[config.mk]
export PLATFORM = asap7
export DESIGN_NAME = icache_l1_ctrl_flat
export DESIGN_NICKNAME = d
export VERILOG_FILES = /design/src/rtl/icache_l1_ctrl_if.sv /design/src/rtl/icache_l1_ctrl.sv /design/src/flat_wrapper.sv
export SDC_FILE = /design/constraint.sdc
export NUM_CORES = 1
export LEC_CHECK = 0
export ABC_AREA = 1
export BUFFER_PORTS_ARGS = -buffer_cell BUFx2_ASAP7_75t_R
export CAP_MARGIN = 20
export CORE_MARGIN = 1
export CORE_UTILIZATION = 50
export CORNER = BC
export DETAILED_ROUTE_END_ITERATION = 12
export PLACE_DENSITY = 0.73
export SLEW_MARGIN = 20
export SYNTH_ARGS = -nofsm -noshare
export SYNTH_HDL_FRONTEND = slang
export SYNTH_SLANG_ARGS = --single-unit
[constraint.sdc]
# times in ps, capacitances in fF
create_clock -name clk -period 360 [get_ports clk]
set_input_delay 72 -clock clk [delete_from_list [all_inputs] [get_ports clk]]
set_output_delay 72 -clock clk [all_outputs]
set_load 1 [all_outputs]
[src/rtl/icache_l1_ctrl_if.sv]
// Fetch-side, line-fill and data-array signals of the L1 instruction cache.
// slave: the cache controller; master: fetch stage, next level and data array.
interface icache_l1_ctrl_if #(
  parameter int LINE_WIDTH = 256,
  parameter int ADDR_WIDTH = 32
);
  logic                  mem_read;
  logic [ADDR_WIDTH-1:0] mem_address;
  logic [31:0]           mem_rdata;
  logic                  mem_resp;
  logic                  flush;
  logic                  pmem_read;
  logic [ADDR_WIDTH-1:0] pmem_address;
  logic [LINE_WIDTH-1:0] pmem_rdata;
  logic                  pmem_resp;
  logic                  array_write;
  logic [4:0]            array_index;
  logic [LINE_WIDTH-1:0] array_datain;
  logic [LINE_WIDTH-1:0] array_dataout;
  logic [31:0]           hit_count;
  logic [31:0]           miss_count;

  modport slave (
    input  mem_read, mem_address, flush,
    input  pmem_rdata, pmem_resp, array_dataout,
    output mem_rdata, mem_resp,
    output pmem_read, pmem_address,
    output array_write, array_index, array_datain,
    output hit_count, miss_count
  );

  modport master (
    output mem_read, mem_address, flush,
    output pmem_rdata, pmem_resp, array_dataout,
    input  mem_rdata, mem_resp,
    input  pmem_read, pmem_address,
    input  array_write, array_index, array_datain,
    input  hit_count, miss_count
  );
endinterface

[src/rtl/icache_l1_ctrl.sv]
// Direct-mapped L1 I-cache controller: tag/valid state, hit check, line fill.
// Define ICACHE_PERF_CNT_EN to build the saturating hit/miss counters.
module icache_l1_ctrl #(
  parameter int LINE_WIDTH = 256,
  parameter int ADDR_WIDTH = 32
) (
  input logic             clk,
  input logic             rst_n,
  icache_l1_ctrl_if.slave bus
);
  localparam int TAG_W = ADDR_WIDTH - 10;

  typedef enum logic {
    CHECK,
    FILL
  } state_e;

  state_e           state_q, state_d;
  logic [31:0]      valid_q, valid_d;
  logic [TAG_W-1:0] tag_q [32];
  logic [TAG_W-1:0] tag_d [32];

  logic [4:0]            idx;
  logic [2:0]            word;
  logic [TAG_W-1:0]      req_tag;
  logic                  hit;
  logic [LINE_WIDTH-1:0] line;
  logic [1:0]            addr_unused;
  logic                  resp_c;
  logic                  awr_c;
  logic                  pmrd_c;

  assign idx         = bus.mem_address[9:5];
  assign word        = bus.mem_address[4:2];
  assign req_tag     = bus.mem_address[ADDR_WIDTH-1:10];
  assign addr_unused = bus.mem_address[1:0];
  assign line        = bus.array_dataout;
  assign hit         = valid_q[idx] && (tag_q[idx] == req_tag);

  always_comb begin
    state_d = state_q;
    valid_d = valid_q;
    tag_d   = tag_q;
    resp_c  = 1'b0;
    awr_c   = 1'b0;
    pmrd_c  = 1'b0;
    unique case (state_q)
      CHECK: begin
        unique case (1'b1)
          bus.flush:
            valid_d = '0;
          !bus.flush && bus.mem_read && hit:
            resp_c = 1'b1;
          !bus.flush && bus.mem_read && !hit:
            state_d = FILL;
          default: ;
        endcase
      end
      FILL: begin
        pmrd_c = 1'b1;
        if (bus.pmem_resp) begin
          awr_c        = 1'b1;
          tag_d[idx]   = req_tag;
          valid_d[idx] = 1'b1;
          state_d      = CHECK;
        end
      end
      default: state_d = CHECK;
    endcase
  end

  always_ff @(posedge clk) begin
    if (!rst_n) begin
      state_q <= CHECK;
      valid_q <= '0;
    end else begin
      state_q <= state_d;
      valid_q <= valid_d;
    end
  end

  // Tags need no reset: valid bits alone gate hits.
  always_ff @(posedge clk) begin
    tag_q <= tag_d;
  end

  // A fill racing the reset cycle must not reach the array.
  assign bus.mem_resp     = resp_c && rst_n;
  assign bus.array_write  = awr_c && rst_n;
  assign bus.pmem_read    = pmrd_c;
  assign bus.mem_rdata    = line[32*word +: 32];
  assign bus.pmem_address = {bus.mem_address[ADDR_WIDTH-1:5], 5'b0};
  assign bus.array_index  = idx;
  assign bus.array_datain = bus.pmem_rdata;

`ifdef ICACHE_PERF_CNT_EN
  logic [31:0] hit_cnt_q, hit_cnt_d;
  logic [31:0] miss_cnt_q, miss_cnt_d;
  logic        filled_q, filled_d;

  // The response right after a fill is a replay, not a first-try hit.
  always_comb begin
    filled_d   = (state_q == FILL) && bus.pmem_resp;
    hit_cnt_d  = hit_cnt_q;
    miss_cnt_d = miss_cnt_q;
    if (bus.mem_resp && !filled_q && hit_cnt_q != '1)
      hit_cnt_d = hit_cnt_q + 32'd1;
    if (state_q == CHECK && state_d == FILL && miss_cnt_q != '1)
      miss_cnt_d = miss_cnt_q + 32'd1;
  end

  always_ff @(posedge clk) begin
    if (!rst_n) begin
      hit_cnt_q  <= '0;
      miss_cnt_q <= '0;
      filled_q   <= 1'b0;
    end else begin
      hit_cnt_q  <= hit_cnt_d;
      miss_cnt_q <= miss_cnt_d;
      filled_q   <= filled_d;
    end
  end

  assign bus.hit_count  = hit_cnt_q;
  assign bus.miss_count = miss_cnt_q;
`else
  assign bus.hit_count  = '0;
  assign bus.miss_count = '0;
`endif
endmodule
[src/flat_wrapper.sv]
// flat-port wrapper written by rule: the top's interface ports become plain ports
module icache_l1_ctrl_flat 
#(
  parameter int LINE_WIDTH = 256,
  parameter int ADDR_WIDTH = 32
)
  (clk, rst_n, bus_mem_read, bus_mem_address, bus_flush, bus_pmem_rdata, bus_pmem_resp, bus_array_dataout, bus_mem_rdata, bus_mem_resp, bus_pmem_read, bus_pmem_address, bus_array_write, bus_array_index, bus_array_datain, bus_hit_count, bus_miss_count);
  icache_l1_ctrl_if #(.LINE_WIDTH(LINE_WIDTH), .ADDR_WIDTH(ADDR_WIDTH)) bus_i ();
  input logic clk;
  input logic rst_n;
  input wire logic [$bits(bus_i.mem_read)-1:0] bus_mem_read;
  input wire logic [$bits(bus_i.mem_address)-1:0] bus_mem_address;
  input wire logic [$bits(bus_i.flush)-1:0] bus_flush;
  input wire logic [$bits(bus_i.pmem_rdata)-1:0] bus_pmem_rdata;
  input wire logic [$bits(bus_i.pmem_resp)-1:0] bus_pmem_resp;
  input wire logic [$bits(bus_i.array_dataout)-1:0] bus_array_dataout;
  output wire logic [$bits(bus_i.mem_rdata)-1:0] bus_mem_rdata;
  output wire logic [$bits(bus_i.mem_resp)-1:0] bus_mem_resp;
  output wire logic [$bits(bus_i.pmem_read)-1:0] bus_pmem_read;
  output wire logic [$bits(bus_i.pmem_address)-1:0] bus_pmem_address;
  output wire logic [$bits(bus_i.array_write)-1:0] bus_array_write;
  output wire logic [$bits(bus_i.array_index)-1:0] bus_array_index;
  output wire logic [$bits(bus_i.array_datain)-1:0] bus_array_datain;
  output wire logic [$bits(bus_i.hit_count)-1:0] bus_hit_count;
  output wire logic [$bits(bus_i.miss_count)-1:0] bus_miss_count;
  assign bus_i.mem_read = bus_mem_read;
  assign bus_i.mem_address = bus_mem_address;
  assign bus_i.flush = bus_flush;
  assign bus_i.pmem_rdata = bus_pmem_rdata;
  assign bus_i.pmem_resp = bus_pmem_resp;
  assign bus_i.array_dataout = bus_array_dataout;
  assign bus_mem_rdata = bus_i.mem_rdata;
  assign bus_mem_resp = bus_i.mem_resp;
  assign bus_pmem_read = bus_i.pmem_read;
  assign bus_pmem_address = bus_i.pmem_address;
  assign bus_array_write = bus_i.array_write;
  assign bus_array_index = bus_i.array_index;
  assign bus_array_datain = bus_i.array_datain;
  assign bus_hit_count = bus_i.hit_count;
  assign bus_miss_count = bus_i.miss_count;
  icache_l1_ctrl #(.LINE_WIDTH(LINE_WIDTH), .ADDR_WIDTH(ADDR_WIDTH)) u_core (.clk(clk), .rst_n(rst_n), .bus(bus_i));
endmodule
**Word level (Yosys, flattened, before mapping)**

Index checks and enable logic that the tools add are counted.

- Output and inout port bits: 392
- Register bits after elaboration: 737
- Word-level logic and storage cells: 78
- Input bits: 549

- Reduce and logical (&&, ||, !) cells: 12
- Equality and inequality tests: 3
- $lt $le $gt $ge: 4
- Muxes and demuxes: 21
- Bitwise gates (word level): 3
- Shifts and indexed selects: 1

Operators by type and width:

| kind | number |
|---|---|
| $bwmux W704 | 1 |
| $shiftx A256 B9 Y32 | 1 |
| $bmux W22 S5 | 1 |
| $demux W22 S5 | 1 |
| $mux W22 | 3 |
| $mux W32 | 2 |
| $pmux W32 S2 | 1 |
| $or A32 B32 Y32 | 1 |
| $eq A22 B22 Y1 | 1 |
| $mux W1 | 9 |
| $logic_and A1 B1 Y1 | 8 |
| $ge A6 B6 Y1 const B | 1 |
| $lt A5 B6 Y1 const B | 1 |
| $lt A6 B1 Y1 const B | 1 |
| $not A5 Y6 | 1 |
| $bmux W1 S5 | 1 |
| $demux W1 S5 | 1 |
| $ge A5 B1 Y1 const B | 1 |
| $ne A2 B2 Y1 const B | 2 |
| $reduce_and A2 Y1 | 2 |
| $logic_not A1 Y1 | 2 |
| $pmux W1 S2 | 1 |
| $not A1 Y1 | 1 |

**Depth between registers and ports, before layout**

Gate-level depths: netlist (run 1).

- Depth in word-level cells: 10
- Gate-level depth with buffers: 18
- Mapped depth without buffers: 15

**Worst setup path before layout (run 1)**

No wires, ideal clock.

- Path type: input port to output port
- From: input bus_mem_address[5]
- To: output bus_mem_resp
- Setup slack: 15.5 ps
- Cell stages on the path: 14
- Path buffers: 3
- Required time: 288.0 ps
- Arrival: 272.5 ps
- Path through: BUFx6f BUFx12f NAND2x2 BUFx3 NOR2x1 NOR2x1 NAND3x1 NAND2x1 NOR2x1 NAND2x1 XOR2x2 AND4x1 NAND2x1 NOR3x1

- Longest elaborated chain between the ends: 10
- Elaborated cells on any way between the ends: 12
- Classes of those cells: eq/ne: 1; mux: 7; bitwise: 1; reduce/logical: 3

Ends and longest elaborated chain:

| item | line | text |
|---|---|---|
| start, declared | flat_wrapper.sv:12 | `input wire logic [$bits(bus_i.mem_address)-1:0] bus_mem_address;` |
| $not A5 Y6 (implied by the code) | icache_l1_ctrl.sv:38 | `assign hit = valid_q[idx] && (tag_q[idx] == req_tag);` |
| $bmux W22 S5 | icache_l1_ctrl.sv:38 |  |
| $mux W22 (implied by the code) (2 in series) | icache_l1_ctrl.sv:38 |  |
| $eq A22 B22 Y1 | icache_l1_ctrl.sv:38 |  |
| $logic_and A1 B1 Y1 (*) | icache_l1_ctrl.sv:38 |  |
| $logic_and A1 B1 Y1 (*) | icache_l1_ctrl.sv:52 | `!bus.flush && bus.mem_read && hit:` |
| $mux W1 (*) | icache_l1_ctrl.sv:49 | `unique case (1'b1)` |
| $mux W1 (*) | icache_l1_ctrl.sv:47 | `unique case (state_q)` |
| $logic_and A1 B1 Y1 (*) | icache_l1_ctrl.sv:88 | `assign bus.mem_resp = resp_c && rst_n;` |
| end, declared | flat_wrapper.sv:18 | `output wire logic [$bits(bus_i.mem_resp)-1:0] bus_mem_resp;` |

Every way passes the cells marked *; elsewhere a longest branch is shown, timed or not. The select of a mux whose other input is x is not followed.

**Worst setup path after layout (run 1)**

Ends and elaborated chain as after synthesis.

==> results.yml, run 1 <==
status:
  status: "finished, violations left"
  violated_checks: "setup timing"
critical_path:
  critPathKind: "primary input to output port"
  setup.worst_path.end_class: "output port"
  worst_setup_path_start_kind: "primary input"
  worst-endpoint-required_ps: 288
  cp_data_arrival_time_ps: 335
  worstPathMaxFanout: 12
sta:
  slew_at_the_pin_closest_to_its_max_slew_limit_ps: 172.4
  finalMaxSlewViolations: 0
  rsz_0062_raised_after_global_routing: "true"
  achievable-frequency_mhz: 2459
  slew_headroom_pct: 46.14
  final.setup.tns_ps: -46.74
  finalWorstSetupSlack_ps: -46.74
  layout_worst_path_cycle_share_pct: 113.0
  hold_ws_ps: 14.57
  setup_skew_after_layout_ps: 11.02
  final-hold-violation-count: 0
  period_minus_slack_ps: 406.7
  setup_viol: 1
routing:
  detail_route.first_pass.iterations: 7
  dr.first_iter.drc_count: 929
  final_antenna_net_count: 0
  wire_per_inst_um: 2.687
  viasPerCell: 7.553
  vias_after_detailed_routing: 45771
  drt_drc_violations_left: 0
  route.final.wire_length_um: 16280
floorplan:
  floorplan.initialDensity_pct: 50.33
  placementRows: 131
  fp.dieW_um: 37.54
  fp.dieH_um: 37.54
  top_level_ports: 941
  die-area_mm2: 0.001409
  core_region_area_mm2: 0.001255
grt:
  first_global_vias: 40420
  globalRouteOverflowTotal: 0
  grt_util_all_layers_pct: 13.41
  grt_max_degree: 76
  grt_pass1_wl_um: 23580
job:
  drv_cap: 0
final_layout:
  postLayoutCoreUtil_pct: 54.63
  drive_above_1_share_pct: 23.45
  area_delta_synth_final_pct: 8.554
  finish.net_count: 6249
  antenna-diode-count: 0
  final_cell_area_um2: 685.6
clock_network:
  clkTransAtPathRegs_ps: 24
  clock_tree.buffer_depth: 3
  tritoncts_num_sinks: 737
  root_buffer: "BUFx8_ASAP7_75t_R"
  cts-htree-levels: 2
  cts-buffers-inserted: 40
  clk_latency_ps: 79
  tritoncts_clock_tree: "done"
  holdBufCountCts: 0
yosys:
  synth_cells: 5499
  synthesis.area_per_instance_um2: 0.1148
  syn-cell-area_um2: 631.5
  synth_most_common_cell: "NOR2x1_ASAP7_75t_R"
  post-synth-top-area-cell: "DFFHQNx1_ASAP7_75t_R"
  synth_top_cells_by_area: "DFFHQNx1_ASAP7_75t_R 34%, NOR2x1_ASAP7_75t_R 15%, AO21x1_ASAP7_75t_R 12%"
  post-synth-top-area-fraction_pct: 34.03
  synth.ff_latch_count: 737
  dominantRegCellSynth: "DFFHQNx1_ASAP7_75t_R"
  synth_seq_area_share_pct: 34.03
  async_flop_share_pct: 0
  post_synth_most_frequent_cells: "1,057 x NOR2x1_ASAP7_75t_R, 832 x AO21x1_ASAP7_75t_R, 737 x DFFHQNx1_ASAP7_75t_R, 648 x BUFx2_ASAP7_75t_R, 574 x INVx1_ASAP7_75t_R"
  synth-warning-count: 1
  number_of_distinct_library_cells_after_synthesis: 35
power_and_ir_drop:
  power_density_mw_per_mm2: 11860
  report.power.total_uw: 8130
  vdd_ir_drop_max_mv: 4.949
  leakagePower_uw: 0.4376
place:
  dp_wirelength_um: 11730
  placed_cell_area_um2: 656.6
  replace_congestion: 0.6329
  io_buffer_count: 357
min_path:
  worstHoldPathType: "primary input to register"
[path summary, 6_finish.rpt]
kind	cells past startpoint	to	startpoint	slack (ps)
setup / recovery	17	bus_mem_resp	bus_mem_address[5]	-47
hold / removal	3	u_core.state_q	rst_n	15
setup reg to reg	6	u_core.tag_q[478]	u_core.state_q	111
hold reg to reg	2	u_core.tag_q[13]	u_core.tag_q[13]	46
[report_power, final]
| part | switching (µW) | leakage, µW | internal (µW) |
|---|---|---|---|
| registers | 239 | 0.0989 | 3570 |
| clock network | 1140 | 0.0170 | 1300 |
| logic | 956 | 0.322 | 925 |
| total | 2330 | 0.438 | 5800 |
[layout make-up]
cell class	count	area [µm²]
Clock buffer	63	16.46
Clock inverter	11	1.021
Fill cell	6392	569.3
Inverter	584	25.92
Multi-Input combinational cell	3403	330.5
Sequential cell	737	214.9
Tap cell	328	9.564
Tie cell	69	3.018
Timing Repair Buffer	864	84.04
Timing Repair inverter	1	0.1021
[what timing repair did]
action	CTS	global route
setup endpoints to repair	1	1
gates cloned	4	5
pin swaps	38	33
resized for setup	77	21
setup buffers	29	29
[worst max-delay path: stages]
cell and delay, ps:
BUFx12f_ASAP7_75t_R 12, BUFx12f_ASAP7_75t_R 16, BUFx3_ASAP7_75t_R 23, BUFx12f_ASAP7_75t_R 15
BUFx6f_ASAP7_75t_R 13, NOR2x1_ASAP7_75t_R 9, INVx1_ASAP7_75t_R 8, AOI21x1_ASAP7_75t_R 10
OAI21x1_ASAP7_75t_R 9, NAND2x1_ASAP7_75t_R 10, NOR2x1_ASAP7_75t_R 13, NAND3x1_ASAP7_75t_R 20
AND4x1_ASAP7_75t_R 24, AND2x2_ASAP7_75t_R 16, NAND2x1_ASAP7_75t_R 9, NOR3x1_ASAP7_75t_R 18
BUFx3_ASAP7_75t_R 17
[per-layer routing]
layer | wire length [µm] | share of wire [%] | global-route usage (%) | up-vias
M7 | 37 | 0.23 | 0.2486 | -
M5 | 676 | 4.2 | 3.418 | 154
M2 | 5782 | 36 | 31.49 | 24335
M6 | 139 | 0.85 | 1.190 | 18
M4 | 2265 | 14 | 3.687 | 763
M1 | - | - | - | 17440
M3 | 7382 | 45 | 26.17 | 3061
[sequential cells by signal, summed over array words and instances (netlist names)]
name / count
u_core.tag_q: 704
u_core.state_q: 1
u_core.valid_q: 32
[per-stage QoR]
| stage | std cells | setup WS (ps) |
|---|---|---|
| after CTS | 6026 | -32.58 |
| after detailed placement | 5919 | -55.60 |
| after global routing | 6060 | -46.10 |
| final | 6060 | -46.74 |
| after floorplan | 5567 | 15.51 |
| after global placement | 5919 | -55.72 |
[layout by cell type (no fill, tap or decap), drive strengths merged]
cell	synthesis	final
TIELO	1	69
OA21	161	161
AND2	109	109
XOR2	2	2
NAND3	54	54
INV	584	596
NOR2	1060	1060
OAI21	247	247
OR2	63	63
NOR3	5	5
AO21	832	832
XNOR2	2	2
OAI22	33	33
BUF	774	927
AND4	3	3
AOI21	252	252
DFFHQN	737	737
AND3	58	58
NAND2	391	391
OA22	33	33
OR3	2	2
AOI22	96	96
[cell families (layout without fill, tap and decap cells)]
logic type,count (synthesis),count (layout),share of synthesized area [%]
flops,737,737,34.03
compound gates,1654,1654,27.08
xor+xnor,4,4,0.1039
simple gates,1745,1745,25.00
other cells,1,69,0.006926
buf+inv,1358,1523,13.78
No activity file was read; power rests on OpenSTA's default activity.
==> run 2, diff against run 1 <==
- PLACE_DENSITY: 0.73 -> 0.76
- clock period: 360 -> 330 ps (I/O delays scaled with it)
==> results.yml, run 2 (synthesis gave the netlist of run 1 again) <==
status:
  status: "finished, violations left"
  violated_checks: "setup timing"
clock_network:
  clock_tree.buffer_depth: 3
  holdBufCountCts: 0
  tritoncts_num_sinks: 737
  tritoncts_clock_tree: "done"
  clk_latency_ps: 77
  cts-htree-levels: 2
  cts-buffers-inserted: 39
  root_buffer: "BUFx8_ASAP7_75t_R"
  clkTransAtPathRegs_ps: 16
final_layout:
  area_delta_synth_final_pct: 7.679
  largest_registers: "u_core.tag_q: 704 flops, u_core.valid_q: 32 flops, u_core.state_q: 1 flops"
  drive_above_1_share_pct: 22.79
  antenna-diode-count: 0
  largest_register_ffs: 704
  layout.filler_cells: 6244
  max_flop_register: "u_core.tag_q"
  finish.net_count: 6225
  final_cell_area_um2: 680.0
  layout_commonest_cell: "NOR2x1_ASAP7_75t_R"
  most-common-layout-cells: "1,057 x NOR2x1_ASAP7_75t_R, 832 x AO21x1_ASAP7_75t_R, 737 x DFFHQNx1_ASAP7_75t_R, 573 x INVx1_ASAP7_75t_R, 386 x NAND2x1_ASAP7_75t_R"
min_path:
  holdPathStages: 2
  worstHoldPathType: "primary input to register"
routing:
  detail_route.wirelength.m2_um: 5761
  drt_drc_violations_left: 0
  detail_route.first_pass.iterations: 4
  viasPerCell: 7.641
  route.top_layer_used: "M7"
  final_antenna_net_count: 0
  m4_wire_len_um: 2431
  wl_m3_um: 7542
  route.final.wire_length_um: 16550
  vias_after_detailed_routing: 46068
  wire_per_inst_um: 2.745
  dr.first_iter.drc_count: 874
sta:
  rsz_0062_raised_after_global_routing: "true"
  slew_headroom_pct: 50.15
  achievable-frequency_mhz: 2530
  layout_worst_path_cycle_share_pct: 119.8
  period_minus_slack_ps: 395.3
  setup_viol: 1
  final-hold-violation-count: 0
  slew_at_the_pin_closest_to_its_max_slew_limit_ps: 159.5
  finalWorstSetupSlack_ps: -65.29
  setup_skew_after_layout_ps: 9.251
  finalMaxSlewViolations: 0
grt:
  globalRouteOverflowTotal: 0
  first_global_vias: 40665
  grt_max_degree: 51
  grt_pass1_wl_um: 23900
  grt_util_all_layers_pct: 13.62
place:
  dp_wirelength_um: 12240
  post-place-ws_ps: -69.44
  replace_congestion: 0.6082
  placed_cell_area_um2: 656.9
  io_buffer_count: 357
critical_path:
  cp_data_arrival_time_ps: 329
  critPathKind: "primary input to output port"
  path_cells: "BUFx2 -> INVx1 -> AND3x1 -> INVx2 -> BUFx3 -> AOI21x1 -> NOR2x1 -> NAND2x1 -> NOR3x1 -> NOR2x1 -> AND4x1 -> NAND2x1 -> NOR3x1 -> BUFx3"
  cp_slowest_cell: "INVx2_ASAP7_75t_R"
  worstPathMaxFanout: 10
  reg2reg_depth: 15
  worst_path_largest_cell_delay_ps: 30
  setup.worst_path.end_class: "output port"
  worst_setup_path_start_kind: "primary input"
  worst-endpoint-required_ps: 264
floorplan:
  fp.dieW_um: 37.54
  die-area_mm2: 0.001409
  floorplan.initialDensity_pct: 50.33
  placementRows: 131
  fp.dieH_um: 37.54
  core_region_area_mm2: 0.001255
  top_level_ports: 941
power_and_ir_drop:
  vdd_ir_drop_max_mv: 5.335
  leakagePower_uw: 0.4332
  report.power.total_uw: 8750
  power_density_mw_per_mm2: 12870
job:
  drv_cap: 0
-- run 2: cell count changes in the layout (fill, tap and decap cells not counted), sizes merged --
cell | previous run | this run
BUF | 927 | 897
CKINVDC | 0 | 1
INV | 596 | 594
-- run 2: final cells by class --
| cell class | count | area [µm²] | share of cell area, % |
|---|---|---|---|
| tie | 69 | 3.018 | 0.4438 |
| timing repair buffer | 842 | 80.45 | 11.83 |
| sequential | 737 | 214.9 | 31.60 |
| clock buffer | 55 | 15.18 | 2.232 |
| multi-input combinational | 3403 | 329.7 | 48.49 |
| tap | 328 | 9.564 | 1.406 |
| clock inverter | 11 | 1.298 | 0.1908 |
| inverter | 584 | 25.88 | 3.806 |
-- run 2: worst max-delay path: cells and delay by family --
family                 cells  cell delay (ps)
AO/OA/AOI/OAI              1               11
buffers and inverters      5              101
AND/OR/NAND/NOR            8              140
-- run 2: timing repair --
| item | 4_1_cts | 5_1_grt |
|---|---|---|
| gates resized for setup | 34 | 24 |
| endpoints found under the setup margin | 1 | 1 |
| pin swaps | 13 | 36 |
| gates cloned | 1 | 4 |
| setup buffers | 13 | 19 |
-- run 2: metrics by stage --
step / std cells / TNS, ps / hold slack (ps) / util [%]
2_1_floorplan: 5567 / 0 / 44.26 / -
3_3_place_gp: 5926 / -88.21 / 45.42 / 52.35
3_5_place_dp: 5926 / -86.33 / 45.16 / 52.35
4_1_cts: 6006 / -62.15 / 7.356 / 53.92
5_1_grt: 6029 / -68.38 / 7.591 / 54.19
6_report: 6029 / -65.29 / 13.19 / 54.19
-- run 2: final timing paths --
check                                          to                start  slack, ps
worst max-delay path                 bus_mem_resp   bus_mem_address[9]        -65
worst min-delay path            u_core.tag_q[314]  bus_mem_address[16]         13
worst max register to register     u_core.state_q    u_core.tag_q[535]         85
worst min register to register   u_core.tag_q[19]     u_core.tag_q[19]         46
-- run 2: layer usage --
layer  GRT usage, %  vias to the layer above
M3            26.75                     3134
M6            1.207                       14
M1                -                    17386
M2            31.69                    24582
M7           0.1736                        -
M4            4.076                      790
M5            3.248                      162
-- run 2: report_power, final --
group | switching [µW] | internal [µW] | total [µW] | leakage, µW
combinational | 1040 | 983 | 2020 | 0.318
sequential | 266 | 3900 | 4160 | 0.0989
clock | 1240 | 1320 | 2560 | 0.0160
total | 2550 | 6200 | 8750 | 0.433
==> run 3, diff against run 2 <==
- CTS_BUF_LIST: unset -> BUFx16f_ASAP7_75t_R
- GPL_TIMING_DRIVEN: unset -> 0
==> results.yml, run 3 (synthesis gave the netlist of run 1 again) <==
status:
  status: "finished, violations left"
  violated_checks: "setup timing"
sta:
  rsz_0062_raised_after_global_routing: "true"
  setup_skew_after_layout_ps: 10.10
  achievable-frequency_mhz: 2492
  finalMaxSlewViolations: 0
  setup_viol: 1
  period_minus_slack_ps: 401.3
  final-hold-violation-count: 0
  slew_headroom_pct: 71.82
  layout_worst_path_cycle_share_pct: 121.6
  final.setup.tns_ps: -71.31
  finalWorstSetupSlack_ps: -71.31
  slew_at_the_pin_closest_to_its_max_slew_limit_ps: 90.16
critical_path:
  cp_data_arrival_time_ps: 335
  worst_setup_path_start_kind: "primary input"
  critPathKind: "primary input to output port"
  worstPathMaxFanout: 10
  setup.worst_path.end_class: "output port"
  reg2reg_depth: 6
  timing.rr.end: "u_core.tag_q[14]"
  setup.reg_to_reg.worst_slack_ps: 89
  worst-endpoint-required_ps: 264
  reg2reg_from: "u_core.state_q"
floorplan:
  floorplan.initialDensity_pct: 50.33
  fp.dieH_um: 37.54
  top_level_ports: 941
  fp.dieW_um: 37.54
  die-area_mm2: 0.001409
  core_region_area_mm2: 0.001255
  placementRows: 131
final_layout:
  final_cells: 6620
  largest_registers: "u_core.tag_q: 704 flops, u_core.valid_q: 32 flops, u_core.state_q: 1 flops"
  area_delta_synth_final_pct: 13.04
  max_flop_register: "u_core.tag_q"
  largest_register_ffs: 704
  drive_above_1_share_pct: 30.07
  antenna-diode-count: 0
  layout_commonest_cell: "BUFx2_ASAP7_75t_R"
  finish.net_count: 6813
  most-common-layout-cells: "1,225 x BUFx2_ASAP7_75t_R, 1,057 x NOR2x1_ASAP7_75t_R, 832 x AO21x1_ASAP7_75t_R, 737 x DFFHQNx1_ASAP7_75t_R, 577 x INVx1_ASAP7_75t_R"
  final_cell_area_um2: 713.9
clock_network:
  root_buffer: "BUFx16f_ASAP7_75t_R"
  tritoncts_num_sinks: 737
  cts-htree-levels: 2
  clock_tree.buffer_depth: 3
  cts-buffers-inserted: 39
  clk_latency_ps: 70
  tritoncts_clock_tree: "done"
  holdBufCountCts: 0
  clkTransAtPathRegs_ps: 16
place:
  io_buffer_count: 592
  placed_cell_area_um2: 687.3
  cells_after_dpl: 6487
  replace_congestion: 0.7014
  dp_wirelength_um: 16860
min_path:
  min_from: "rst_n"
  worstHoldPathType: "primary input to register"
  worst_hold_endpoint: "u_core.valid_q[0]"
  holdPathStages: 2
routing:
  dr.first_iter.drc_count: 997
  drt_drc_violations_left: 0
  detail_route.first_pass.iterations: 7
  viasPerCell: 7.950
  vias_after_detailed_routing: 52627
  final_antenna_net_count: 0
  route.final.wire_length_um: 22300
  wire_per_inst_um: 3.368
grt:
  first_global_vias: 44582
  grt_pass1_wl_um: 29820
  grt_util_all_layers_pct: 18.06
  grt_max_degree: 26
  globalRouteOverflowTotal: 0
job:
  drv_cap: 0
power_and_ir_drop:
  leakagePower_uw: 0.4442
  vdd_ir_drop_max_mv: 5.700
  power_density_mw_per_mm2: 12350
run 3: changes by cell type in the layout (fill, tap and decap cells not counted), sizes merged:
cell     previous run  this run
INV               594       611
CKINVDC             1         2
BUF               897      1470
run 3: what timing repair did:
item                                    CTS  global route
endpoints found under the setup margin    1             1
gates cloned                              5             2
pin swaps                                34            18
resized for setup                        92            23
setup buffers                            38            19
run 3: through the flow:
step / worst slack (ps) / total power [µW] / util [%] / hold WS [ps]
detailed placement: -94.00 / 6403 / 54.77 / 45.09
floorplan: 0.01033 / 5959 / - / 44.26
CTS: -68.07 / 8731 / 56.65 / 21.60
global placement: -89.33 / 6383 / 54.77 / 45.22
global route: -80.85 / 8951 / 56.89 / 22.84
finish: -71.31 / 8814 / 56.89 / 24.83
run 3: how the worst max path moves through the flow:
stage	startpoint	endpoint	cells past startpoint
after detailed placement	bus_mem_address[5]	bus_mem_resp	15
after floorplan	bus_mem_address[6]	bus_mem_resp	14
after CTS	bus_mem_address[5]	bus_mem_resp	17
final	bus_mem_address[9]	bus_mem_resp	14
after global placement	bus_mem_address[5]	bus_mem_resp	15
after global routing	bus_mem_address[5]	bus_mem_resp	18
run 3: cell type report:
class / instances / area [µm²]
plain buffers: 774 / 65.16
clock buffers: 40 / 12.83
clock inverters: 29 / 2.406
fillers: 6651 / 541.0
inverters: 584 / 25.94
multi-input cells: 3403 / 330.2
flip-flops and latches: 737 / 214.9
well taps: 328 / 9.564
tie cells: 69 / 3.018
repair buffers: 656 / 49.83
run 3: report_power, final:
group	switching [µW]	total [µW]	internal (µW)	leakage, µW
sequential	264	4160	3900	0.0989
clock	1270	2420	1150	0.0143
combinational	1180	2230	1060	0.331
run 3: worst max-delay path: stages:
cell,delay [ps]
BUFx3_ASAP7_75t_R,17
NAND3x2_ASAP7_75t_R,18
INVx3_ASAP7_75t_R,22
BUFx5_ASAP7_75t_R,32
OAI21x1_ASAP7_75t_R,16
NAND2x1_ASAP7_75t_R,13
NOR2x1_ASAP7_75t_R,13
NAND3x1_ASAP7_75t_R,24
AND4x1_ASAP7_75t_R,28
NAND2x1_ASAP7_75t_R,9
NOR2x1_ASAP7_75t_R,10
NAND2x1_ASAP7_75t_R,9
NOR3x1_ASAP7_75t_R,14
BUFx3_ASAP7_75t_R,16
run 3: layer usage:
layer  wire, µm  up-vias  track usage (%)  share of wire [%]
M1            -    18563                -                  -
M4         4387      934            9.944                 20
M7            0        -                0                  0
M3         9565     5466            33.52                 43
M6           35        0                0               0.16
M2         7087    27638            40.16                 32
M5         1217       26            5.556                5.5
